[config.mk]
export PLATFORM = asap7
export DESIGN_NAME = ttrng_harvester
export DESIGN_NICKNAME = d
export VERILOG_FILES = /design/src/rtl/ttrng_harvester.sv
export SDC_FILE = /design/constraint.sdc
export NUM_CORES = 1
export LEC_CHECK = 0
export BUFFER_PORTS_ARGS = -buffer_cell BUFx2_ASAP7_75t_R
export CORE_ASPECT_RATIO = 1.5
export CORE_MARGIN = 1
export CORE_UTILIZATION = 50
export CORNER = BC
export DETAILED_ROUTE_END_ITERATION = 8
export PLACE_DENSITY = 0.73
export SYNTH_ARGS = -nofsm -noshare
export SYNTH_HDL_FRONTEND = slang
export SYNTH_SLANG_ARGS = --single-unit
[constraint.sdc]
# times in ps, capacitances in fF
create_clock -name clk -period 249 [get_ports clk]
set_input_delay 24.9 -clock clk [delete_from_list [all_inputs] [get_ports clk]]
set_output_delay 24.9 -clock clk [all_outputs]
set_load 10 [all_outputs]
[src/rtl/ttrng_harvester.sv]
// Entropy harvester for the latch-network TRNG: synchronises raw lines, XOR-combines,
// optionally von Neumann debiases, packs bits into words and runs a repetition-count test.
module ttrng_harvester #(
  parameter int CHANNELS    = 4,
  parameter int OUT_W       = 8,
  parameter int SYNC_STAGES = 2,
  parameter int REP_LIMIT   = 16
) (
  input  logic                clk,
  input  logic                rst_n,
  input  logic                ena,
  input  logic [CHANNELS-1:0] raw_in,
  input  logic                debias_en,
  input  logic                rd_req,
  output logic [OUT_W-1:0]    out_data,
  output logic                out_valid,
  output logic                health_fail
);

  localparam int CW = $clog2(OUT_W);
  localparam logic [CW-1:0] LAST_BIT = CW'(OUT_W - 1);
  localparam logic [7:0]    REP_MAX  = 8'(REP_LIMIT);

  typedef enum logic {VN_IDLE, VN_HAVE_FIRST} vn_state_t;

  logic [CHANNELS-1:0] sync_reg [SYNC_STAGES];

  genvar gi;
  generate
    for (gi = 0; gi < SYNC_STAGES; gi++) begin : g_sync
      always_ff @(posedge clk) begin
        if (!rst_n) sync_reg[gi] <= '0;
        else if (gi == 0) sync_reg[gi] <= raw_in;
        else sync_reg[gi] <= sync_reg[(gi == 0) ? 0 : gi - 1];
      end
    end
  endgenerate

  logic c_bit;
  logic sample;
  assign c_bit  = ^sync_reg[SYNC_STAGES-1];
  assign sample = ena & ~health_fail;

  // Repetition-count health test on the combined bit, ahead of debiasing
  logic       last_reg;
  logic [7:0] rep_reg;
  logic [7:0] rep_next;
  logic       trip;

  always_comb begin
    rep_next = 8'd1;
    if (c_bit == last_reg) rep_next = (rep_reg == REP_MAX) ? REP_MAX : rep_reg + 8'd1;
  end
  assign trip = sample && (rep_next == REP_MAX);

  always_ff @(posedge clk) begin
    if (!rst_n) begin
      last_reg <= 1'b0;
      rep_reg  <= '0;
    end else if (sample) begin
      last_reg <= c_bit;
      rep_reg  <= rep_next;
    end
  end

  // Von Neumann pairing; a mode change abandons any half-collected pair
  vn_state_t vn_state_reg, vn_state_next;
  logic      first_reg, first_next;
  logic      debias_prev_reg;
  logic      vn_accept;

  always_comb begin
    vn_state_next = vn_state_reg;
    first_next    = first_reg;
    vn_accept     = 1'b0;
    if (debias_en != debias_prev_reg) begin
      vn_state_next = VN_IDLE;
    end else if (sample && debias_en) begin
      case (vn_state_reg)
        VN_IDLE: begin
          vn_state_next = VN_HAVE_FIRST;
          first_next    = c_bit;
        end
        default: begin
          vn_state_next = VN_IDLE;
          vn_accept     = (c_bit != first_reg);
        end
      endcase
    end
  end

  always_ff @(posedge clk) begin
    if (!rst_n) begin
      vn_state_reg    <= VN_IDLE;
      first_reg       <= 1'b0;
      debias_prev_reg <= 1'b0;
    end else begin
      vn_state_reg    <= vn_state_next;
      first_reg       <= first_next;
      debias_prev_reg <= debias_en;
    end
  end

  logic accept;
  logic acc_bit;
  assign accept  = sample && !trip && (debias_en ? vn_accept : 1'b1);
  assign acc_bit = debias_en ? first_reg : c_bit;

  // Packing; a completed word that cannot load parks its last bit in pend_reg
  logic [OUT_W-2:0] shreg_reg;
  logic [CW-1:0]    bit_cnt_reg;
  logic             pend_reg;
  logic             pend_bit_reg;
  logic [OUT_W-1:0] word_new;
  logic [OUT_W-1:0] word_pend;
  logic             word_done;
  logic             load_new;
  logic             load_pend;

  assign word_new  = {shreg_reg, acc_bit};
  assign word_pend = {shreg_reg, pend_bit_reg};
  assign word_done = accept && !pend_reg && (bit_cnt_reg == LAST_BIT);
  assign load_new  = word_done && (!out_valid || rd_req);
  assign load_pend = pend_reg && rd_req && !health_fail;

  always_ff @(posedge clk) begin
    if (!rst_n) begin
      shreg_reg    <= '0;
      bit_cnt_reg  <= '0;
      pend_reg     <= 1'b0;
      pend_bit_reg <= 1'b0;
      out_data     <= '0;
      out_valid    <= 1'b0;
      health_fail  <= 1'b0;
    end else if (trip) begin
      health_fail <= 1'b1;
      out_valid   <= 1'b0;
    end else if (!health_fail) begin
      if (load_pend) begin
        out_data    <= word_pend;
        out_valid   <= 1'b1;
        bit_cnt_reg <= '0;
        pend_reg    <= 1'b0;
      end else if (load_new) begin
        out_data    <= word_new;
        out_valid   <= 1'b1;
        bit_cnt_reg <= '0;
        shreg_reg   <= word_new[OUT_W-2:0];
      end else begin
        if (rd_req && out_valid) out_valid <= 1'b0;
        if (word_done) begin
          pend_reg     <= 1'b1;
          pend_bit_reg <= acc_bit;
        end else if (accept && !pend_reg) begin
          shreg_reg   <= word_new[OUT_W-2:0];
          bit_cnt_reg <= bit_cnt_reg + 1'b1;
        end
      end
    end
  end

endmodule
==> results of run 1 <==
cell type report:
cell class | count | area [sq um]
fill | 305 | 22.7
clock inverter | 1 | 0.102
clock buffer | 7 | 0.671
multi-input combinational | 145 | 15.0
tap | 68 | 1.98
inverter | 31 | 1.36
sequential | 42 | 12.3
timing repair buffer | 40 | 3.34
report_power, final:
part           switching [uW]  internal, uW
logic                    36.0          36.5
clock network            86.5          63.2
registers                4.80           262
Yosys cell counts, drive strengths merged:
cell type / instances
AND2: 11
AND3: 11
AND4: 5
AND5: 4
AO21: 21
AO221: 1
AO31: 1
AOI21: 2
AOI22: 1
AOI221: 1
BUF: 13
DFFHQN: 42
INV: 31
NAND2: 9
NOR2: 18
NOR3: 1
OA21: 15
OA211: 23
OAI21: 4
OR2: 1
OR3: 6
OR4: 1
OR5: 2
XNOR2: 5
XOR2: 2
layer usage:
metal / up-vias / share of wire [%] / GRT usage (%)
M7: - / 0 / 0
M6: 0 / 0 / 0
M5: 0 / 3.3 / 2.21
M4: 14 / 6.2 / 2.08
M3: 75 / 55 / 14.9
M2: 1091 / 36 / 12.5
M1: 862 / - / -
timing repair:
action                     in CTS  in global routing
hold endpoints to repair        4                  0
gates resized for setup         0                  1
hold buffers                    4                  0
setup endpoints to repair       0                  1
through the flow:
stage	setup TNS, ps	util [%]	cell area [sq um]	total power [uW]
after CTS	0	60.3	34.7	492
after global placement	0	58.4	33.6	347
after global routing	-0.351	60.4	34.8	502
after floorplan	0	-	30.0	339
final	0	60.4	34.8	489
after detailed placement	0	58.4	33.6	347
cells by family (layout without fill, tap and decap cells):
| logic type | count (synthesis) | count (layout) | share of synthesized area (%) |
|---|---|---|---|
| flip-flops | 42 | 42 | 40.8 |
| buffers and inverters | 44 | 79 | 9.13 |
| XOR/XNOR | 7 | 7 | 3.74 |
| AND/OR/NAND/NOR | 69 | 69 | 21.5 |
| AO/OA/AOI/OAI | 69 | 69 | 24.9 |
worst max-delay path: stages, from the launching register on:
cell and delay [ps]:
DFFHQNx1 41, XNOR2x2 27, XNOR2x2 25, XNOR2x2 28
BUFx6f 17, OAI21x1 11, AO31x2 25, BUFx6f 16
AND5x1 28, AO21x1 12
how the worst min path moves through the flow:
| stage | from | end | slack, ps | cells past startpoint |
|---|---|---|---|---|
| after floorplan | raw_in[0] | sync_reg[0][0] | 27 | 1 |
| after global placement | sync_reg[0][2] | sync_reg[1][2] | 33 | 1 |
| after detailed placement | sync_reg[0][1] | sync_reg[1][1] | 33 | 1 |
| after CTS | raw_in[3] | sync_reg[0][3] | 4 | 3 |
| after global routing | raw_in[2] | sync_reg[0][2] | 2 | 3 |
| final | raw_in[3] | sync_reg[0][3] | 5 | 3 |
==> flow_summary_export.csv, run 1 <==
group,metric,value,unit
detailed_routing,dr.pass1.iters,3,
flow_run,cap_violations,0,
power_and_ir_drop,peakVddDrop,3.59,mV
critical_path,critPathKind,"reg -> reg",
sta,finalCriticalPeriod,242,ps
sta,tightest_slew,61.0,ps
sta,fin_ws,7.20,ps
global_routing,grt_max_degree,26,
synthesis,syn_inst,231,
clock_tree,postCtsSetupRepairBufs,0,
floorplan,start_util,52.2,%
synthesis,synth_nets,240,
detailed_routing,dr_total_vias,2042,
detailed_routing,antenna_left,0,
synthesis,synth_area_leaders,"DFFHQNx1, OA211x2, AO21x1",
cells_and_area,drive_gt1_share,41.4,%
placed_design,hpwl,364,um
status,status,"finished, final reports clean",
cells_and_area,antenna_cells,0,
sta,max_slew_margin,80.9,%
sta,rsz0062_at_grt,"yes",
synthesis,seq_area_frac_synth,40.8,%
detailed_routing,wl_m3,265,um
synthesis,syn_area,30.0,sq um
global_routing,grt_pass1_vias,1947,
floorplan,die_h,11.5,um
critical_path,endpoint,"bit_cnt_reg[0]",
floorplan,io_pins,19,
sta,fin_skew,4.16,ps
critical_path,worstPathArrival,274,ps
clock_tree,clock_latency,40,ps
clock_tree,cts_sinks,42,
clock_tree,cts_buffers,5,
critical_path,critPathLaunch,"sync_reg[1][3]",
sta,max_freq,4140,MHz
cells_and_area,area_delta_synth_final,15.7,%
floorplan,die_area,95.7,sq um
clock_tree,clk_pin_slew,30,ps
global_routing,grt_pass1_wl,821,um
floorplan,rows,34,
cells_and_area,final_cell_mix,"DFFHQNx1, INVx1, BUFx2",
clock_tree,root_buffer,"BUFx2",
detailed_routing,vias_per_cell,6.11,
placed_design,gp_congestion,0.491,
floorplan,dieWidth,8.33,um
global_routing,grt_overflow_total,0,
placed_design,io_buffer_count,18,
power_and_ir_drop,power_density,14100,mW/mm^2
sta,hold_viol_final,0,
synthesis,synth_top_area_share,40.8,%
critical_path,cp_max_fo,11,
global_routing,gr-usage-all-layers,6.58,%
cells_and_area,layout_commonest_cell,"DFFHQNx1",
critical_path,rrSetupSlack,7,ps
critical_path,cp.required,281,ps
synthesis,synth-seq-cells,42,
cells_and_area,fin_nets,274,
sta,maxSlewViolCount,0,
clock_tree,cts_tree,"done",
placed_design,place_ws,5.57,ps
critical_path,critPathCaptureType,"register",
sta,setup_viol,0,
detailed_routing,wire_per_inst,1.46,um
detailed_routing,remaining_drc_errors,0,
critical_path,rr_startpoint,"sync_reg[1][3]",
detailed_routing,routed_wirelength,486,um
clock_tree,cts_buffer_depth,2,
hold_path,min_path_type,"in -> reg",
placed_design,dp_cells,321,
sta,finalCritPeriodShare,97.1,%
critical_path,cp-start-kind,"register",
clock_tree,htree_levels,2,
critical_path,r2r-end,"bit_cnt_reg[0]",
detailed_routing,dr.first_iter.drc_count,27,
critical_path,ff2ff_path_depth,9,
floorplan,core_area,57.5,sq um
synthesis,synth_top_cell_by_area,"DFFHQNx1",
detailed_routing,wl_m4,30,um
synthesis,syn_area_per_cell,0.130,sq um
sta,fin_hold_ws,4.72,ps
power_and_ir_drop,leakagePower,0.0237,uW
synthesis,yosysWarnings,1,
detailed_routing,m2Wirelength,174,um
cells_and_area,fin_cells,334,
synthesis,yosys.cell_types.count,29,
No activity file was read; power rests on OpenSTA's default activity.
==> run 2, diff against run 1 <==
Settings changed: CELL_PAD_IN_SITES_DETAIL_PLACEMENT set to 1, CELL_PAD_IN_SITES_GLOBAL_PLACEMENT set to 2, CORE_UTILIZATION 50 to 35, PLACE_DENSITY 0.73 to not set, PLACE_DENSITY_LB_ADDON set to 0.1, TNS_END_PERCENT set to 20.
==> run 2 against run 1 <==
Net effect: sequential share of layout area is 0.42 points lower; setup slack better by 0.57 ps; non-clock buffer count fell by 1; flip-flop and latch count stayed put; largest power group unchanged; global-route usage shrank 0.73 points; wire length is 16% higher; via count rose by 0.93%; maximum frequency up 0.24%; sequential power barely moved.
==> flow_summary_export.csv, run 2 (synthesized netlist as in run 1, its figures left out) <==
group,metric,value,unit
critical_path,critPathKind,"reg -> reg",
sta,fin_ws,7.77,ps
detailed_routing,dr.first_iter.drc_count,25,
sta,rsz0062_at_grt,"no",
detailed_routing,remaining_drc_errors,0,
global_routing,grt_overflow_total,0,
clock_tree,cts_buffers,5,
power_and_ir_drop,clkPwrFrac,30.8,%
detailed_routing,dr_total_vias,2061,
cells_and_area,antenna_cells,0,
clock_tree,cts_tree,"done",
sta,max_freq,4150,MHz
cells_and_area,area_delta_synth_final,17.0,%
floorplan,die_h,13.3,um
clock_tree,postCtsSetupRepairBufs,0,
clock_tree,cts_sinks,42,
floorplan,rows,41,
placed_design,hpwl,421,um
detailed_routing,wl_m3,310,um
clock_tree,htree_levels,2,
detailed_routing,dr.pass1.iters,4,
global_routing,gr-usage-all-layers,5.84,%
cells_and_area,fin_nets,273,
detailed_routing,vias_per_cell,5.94,
critical_path,ff2ff_path_depth,9,
clock_tree,clock_latency,43,ps
sta,finalCritPeriodShare,96.9,%
status,status,"finished, final reports clean",
power_and_ir_drop,power_density,14000,mW/mm^2
critical_path,cp_max_fo,11,
clock_tree,clk_pin_slew,20,ps
placed_design,gp_congestion,0.511,
power_and_ir_drop,p_switching,131,uW
clock_tree,root_buffer,"BUFx4",
floorplan,start_util,36.1,%
sta,tightest_slew,77.9,ps
detailed_routing,wire_per_inst,1.63,um
clock_tree,cts_buffer_depth,2,
global_routing,grt_max_degree,34,
global_routing,grt_pass1_wl,941,um
sta,setup_viol,0,
sta,maxSlewViolCount,0,
power_and_ir_drop,p_int,362,uW
critical_path,worstPathArrival,276,ps
sta,finalCriticalPeriod,241,ps
placed_design,io_buffer_count,18,
flow_run,cap_violations,0,
hold_path,holdPathStages,3,
sta,max_slew_margin,75.7,%
placed_design,place_ws,1.48,ps
power_and_ir_drop,peakVddDrop,4.19,mV
sta,fin_skew,2.65,ps
sta,hold_viol_final,0,
floorplan,core_area,83.1,sq um
floorplan,io_pins,19,
floorplan,die_area,128,sq um
detailed_routing,antenna_left,0,
power_and_ir_drop,leakagePower,0.0235,uW
power_and_ir_drop,combPwrFrac,15.2,%
cells_and_area,drive_gt1_share,40.8,%
hold_path,min_path_type,"in -> reg",
power_and_ir_drop,seqPwrFrac,54.0,%
cells_and_area,layout_commonest_cell,"DFFHQNx1",
critical_path,cp-start-kind,"register",
power_and_ir_drop,p_sw_share,26.6,%
cells_and_area,final_cell_mix,"DFFHQNx1, INVx1, OA211x2",
critical_path,cp.required,284,ps
floorplan,dieWidth,9.56,um
detailed_routing,m2Wirelength,209,um
detailed_routing,routed_wirelength,564,um
critical_path,critPathCaptureType,"register",
sta,tns,0,ps
global_routing,grt_pass1_vias,2066,
detailed_routing,wl_m4,24,um
[run 2: changes by cell type in the layout (fill, tap and decap cells not counted), sizes merged]
cell,change
BUF,-2
INV,+1
[run 2: final cells by class]
cell class | instances | area [sq um]
well taps | 82 | 2.39
repair buffers | 39 | 3.32
inverters | 31 | 1.36
multi-input cells | 145 | 15.0
fillers | 545 | 48.0
clock buffers | 6 | 0.627
flip-flops and latches | 42 | 12.2
clock inverters | 2 | 0.146
[run 2: worst paths after layout]
check / startpoint / to / slack, ps
worst max-delay path: sync_reg[1][3] / bit_cnt_reg[0] / 8
worst min-delay path: raw_in[1] / sync_reg[0][1] / 3
worst max register to register: sync_reg[1][3] / bit_cnt_reg[0] / 8
worst min register to register: sync_reg[0][2] / sync_reg[1][2] / 33
[run 2: per-layer routing]
metal  vias up  part of all wire, %  track usage [%]
M1         860                    -                -
M2        1127                   37             10.9
M3          59                   55             13.4
M4          15                  4.3             1.74
M5           0                  3.4             2.06
M6           0                    0                0
M7           -                    0                0
[run 2: critical path: stages, from the launching register on]
cell and delay [ps]:
DFFHQNx1 40, XNOR2x2 26, XNOR2x2 25, XNOR2x2 28
BUFx6f 16, OAI21x1 12, AO31x2 25, BUFx6f 17
AND5x1 29, AO21x1 12
[run 2: timing repair]
action	CTS	global route
resized for setup	0	2
endpoints found under the hold margin	4	0
setup endpoints to repair	0	10
hold buffers	4	0
[run 2: power by group through the flow]
| stage | Clock [uW] | Sequential [uW] | Combinational (uW) |
|---|---|---|---|
| 6_report | 152 | 266 | 75.0 |
| 5_1_grt | 161 | 266 | 79.2 |
| 4_1_cts | 156 | 266 | 76.0 |
| 3_5_place_dp | 0 | 276 | 74.3 |
| 3_3_place_gp | 0 | 276 | 74.6 |
| 2_1_floorplan | 0 | 276 | 62.3 |
[run 2: per-stage QoR]
step                power, uW  hold WS (ps)  instances  area [sq um]  utilization (%)
floorplan                 339          27.1        231          30.0                -
global placement          350          32.9        335          34.0             40.9
detailed placement        350          33.4        335          34.0             40.9
CTS                       498          2.21        347          35.1             42.2
global route              507          1.31        347          35.1             42.3
finish                    493          2.94        347          35.1             42.3
==> run 3, diff against run 2 <==
Settings changed: CORE_UTILIZATION 35 to 39.
Clock period 249 ps to 226 ps, I/O delays scaled along.
==> run 3 against run 2 <==
Net effect: the run now ends with negative setup slack unresolved; final cell count grew 6.1%; sequential share of layout area shrank 2.7 points; clock skew grew 1.8 ps; global-route usage grew 0.64 points; count of clock-buffer cells in the layout grew 1; first-iteration DRC count shrank 36%; flip-flop and latch count is the same; setup slack lost 26 ps; non-clock buffer count grew 25; total power grew 26%; wire length grew 3.9%; maximum frequency shrank 1.1%; largest cell class unchanged; highest routed layer unchanged.
==> flow_summary_export.csv, run 3 (synthesized netlist as in run 1, its figures left out) <==
group,metric,value,unit
hold_path,min_path_type,"in -> reg",
detailed_routing,dr_total_vias,2187,
clock_tree,cts_buffer_depth,2,
cells_and_area,area_delta_synth_final,26.7,%
critical_path,worstPathArrival,277,ps
placed_design,place_area,35.2,sq um
clock_tree,cts_buffers,5,
global_routing,grt_max_degree,29,
detailed_routing,routed_wirelength,586,um
sta,fin_skew,4.45,ps
critical_path,cp-start-kind,"register",
placed_design,io_buffer_count,18,
cells_and_area,antenna_cells,0,
cells_and_area,final_area,38.1,sq um
detailed_routing,wire_per_inst,1.59,um
floorplan,dieWidth,9.17,um
sta,max_slew_margin,78.7,%
global_routing,gr-usage-all-layers,6.49,%
sta,setup_viol,21,
flow_run,cap_violations,0,
global_routing,grt_pass1_vias,2182,
floorplan,die_area,117,sq um
floorplan,core_area,75.1,sq um
detailed_routing,dr.pass1.iters,3,
sta,hold_viol_final,0,
power_and_ir_drop,peakVddDrop,4.88,mV
clock_tree,htree_levels,2,
cells_and_area,drive_gt1_share,47.9,%
floorplan,io_pins,19,
clock_tree,cts_tree,"done",
placed_design,gp_congestion,0.514,
floorplan,die_h,12.7,um
cells_and_area,fin_nets,298,
power_and_ir_drop,power_density,16300,mW/mm^2
critical_path,cp.required,259,ps
sta,finalCritPeriodShare,108,%
detailed_routing,antenna_left,0,
sta,finalCriticalPeriod,244,ps
clock_tree,clk_pin_slew,32,ps
critical_path,cp_max_fo,7,
power_and_ir_drop,finalPower,620,uW
global_routing,grt_pass1_wl,961,um
detailed_routing,remaining_drc_errors,0,
global_routing,grt_overflow_total,0,
status,violations,"negative setup slack",
sta,rsz0062_at_grt,"yes",
sta,max_freq,4100,MHz
critical_path,critPathKind,"reg -> reg",
clock_tree,clock_latency,42,ps
detailed_routing,vias_per_cell,5.94,
cells_and_area,multi_input_area,15.4,sq um
cells_and_area,layout_commonest_cell,"DFFHQNx1",
power_and_ir_drop,leakagePower,0.0272,uW
placed_design,hpwl,438,um
cells_and_area,final_cell_mix,"DFFHQNx1, BUFx2, INVx1",
sta,fin_ws,-18.0,ps
status,status,"finished, violations left",
floorplan,rows,39,
cells_and_area,seqCellArea,12.2,sq um
floorplan,start_util,40.0,%
clock_tree,cts_sinks,42,
sta,tightest_slew,68.3,ps
cells_and_area,nFillCells,533,
critical_path,critPathCaptureType,"register",
clock_tree,root_buffer,"BUFx2",
sta,maxSlewViolCount,0,
detailed_routing,dr.first_iter.drc_count,16,
==> run 3: path summary, 6_finish.rpt <==
path | start | endpoint | slack (ps) | cells after the start
worst min-delay path | raw_in[0] | sync_reg[0][0] | 13 | 4
worst max register to register | sync_reg[1][3] | bit_cnt_reg[0] | -18 | 9
worst min register to register | sync_reg[0][1] | sync_reg[1][1] | 35 | 1
worst max-delay path | sync_reg[1][3] | bit_cnt_reg[0] | -18 | 9
==> run 3: through the flow <==
step	worst slack, ps	hold slack [ps]	instances	setup TNS, ps	util (%)
2_1_floorplan	-16.7	24.8	231	-263	-
3_3_place_gp	-17.5	33.1	346	-313	46.8
3_5_place_dp	-20.2	33.3	346	-357	46.8
4_1_cts	-19.3	0.0300	366	-363	50.5
5_1_grt	-23.5	9.88	368	-451	50.7
6_report	-18.0	12.9	368	-328	50.7
==> run 3: routing by layer <==
metal  vias to the layer above  track usage (%)  routed length [um]
M3                          52             15.9                 333
M4                          20             1.71                  21
M6                           0                0                   0
M5                           0             2.33                  17
M1                         910                -                   -
M7                           -                0                   0
M2                        1205             11.1                 214
==> run 3: final cells by class <==
type                       instances  share of cell area, %
multi-input combinational        145                   40.5
sequential                        42                   32.2
timing repair buffer              64                   14.8
tap                               78                   5.98
inverter                          31                   3.56
clock buffer                       7                   2.72
clock inverter                     1                  0.268
==> run 3: critical path, stage by stage (launching register included) <==
cell and delay [ps]:
DFFHQNx1 42, XNOR2x2 27, XNOR2x2 24, XNOR2x2 29
BUFx6f 15, OAI21x1 10, AO31x2 32, BUFx6f 20
AND5x2 22, AO21x1 12
==> run 3: power by group <==
part | internal (uW) | total [uW] | switching (uW)
Sequential | 288 | 294 | 5.15
Clock | 123 | 226 | 103
Combinational | 55.4 | 101 | 45.2
==> run 3: what timing repair did <==
action                                 4_1_cts  5_1_grt
endpoints found under the hold margin        5        1
hold buffers                                 8        1
resized for setup                           12        0
gates cloned                                 1        0
pin swaps                                   13        3
setup endpoints to repair                   20       23
setup buffers                                3        1
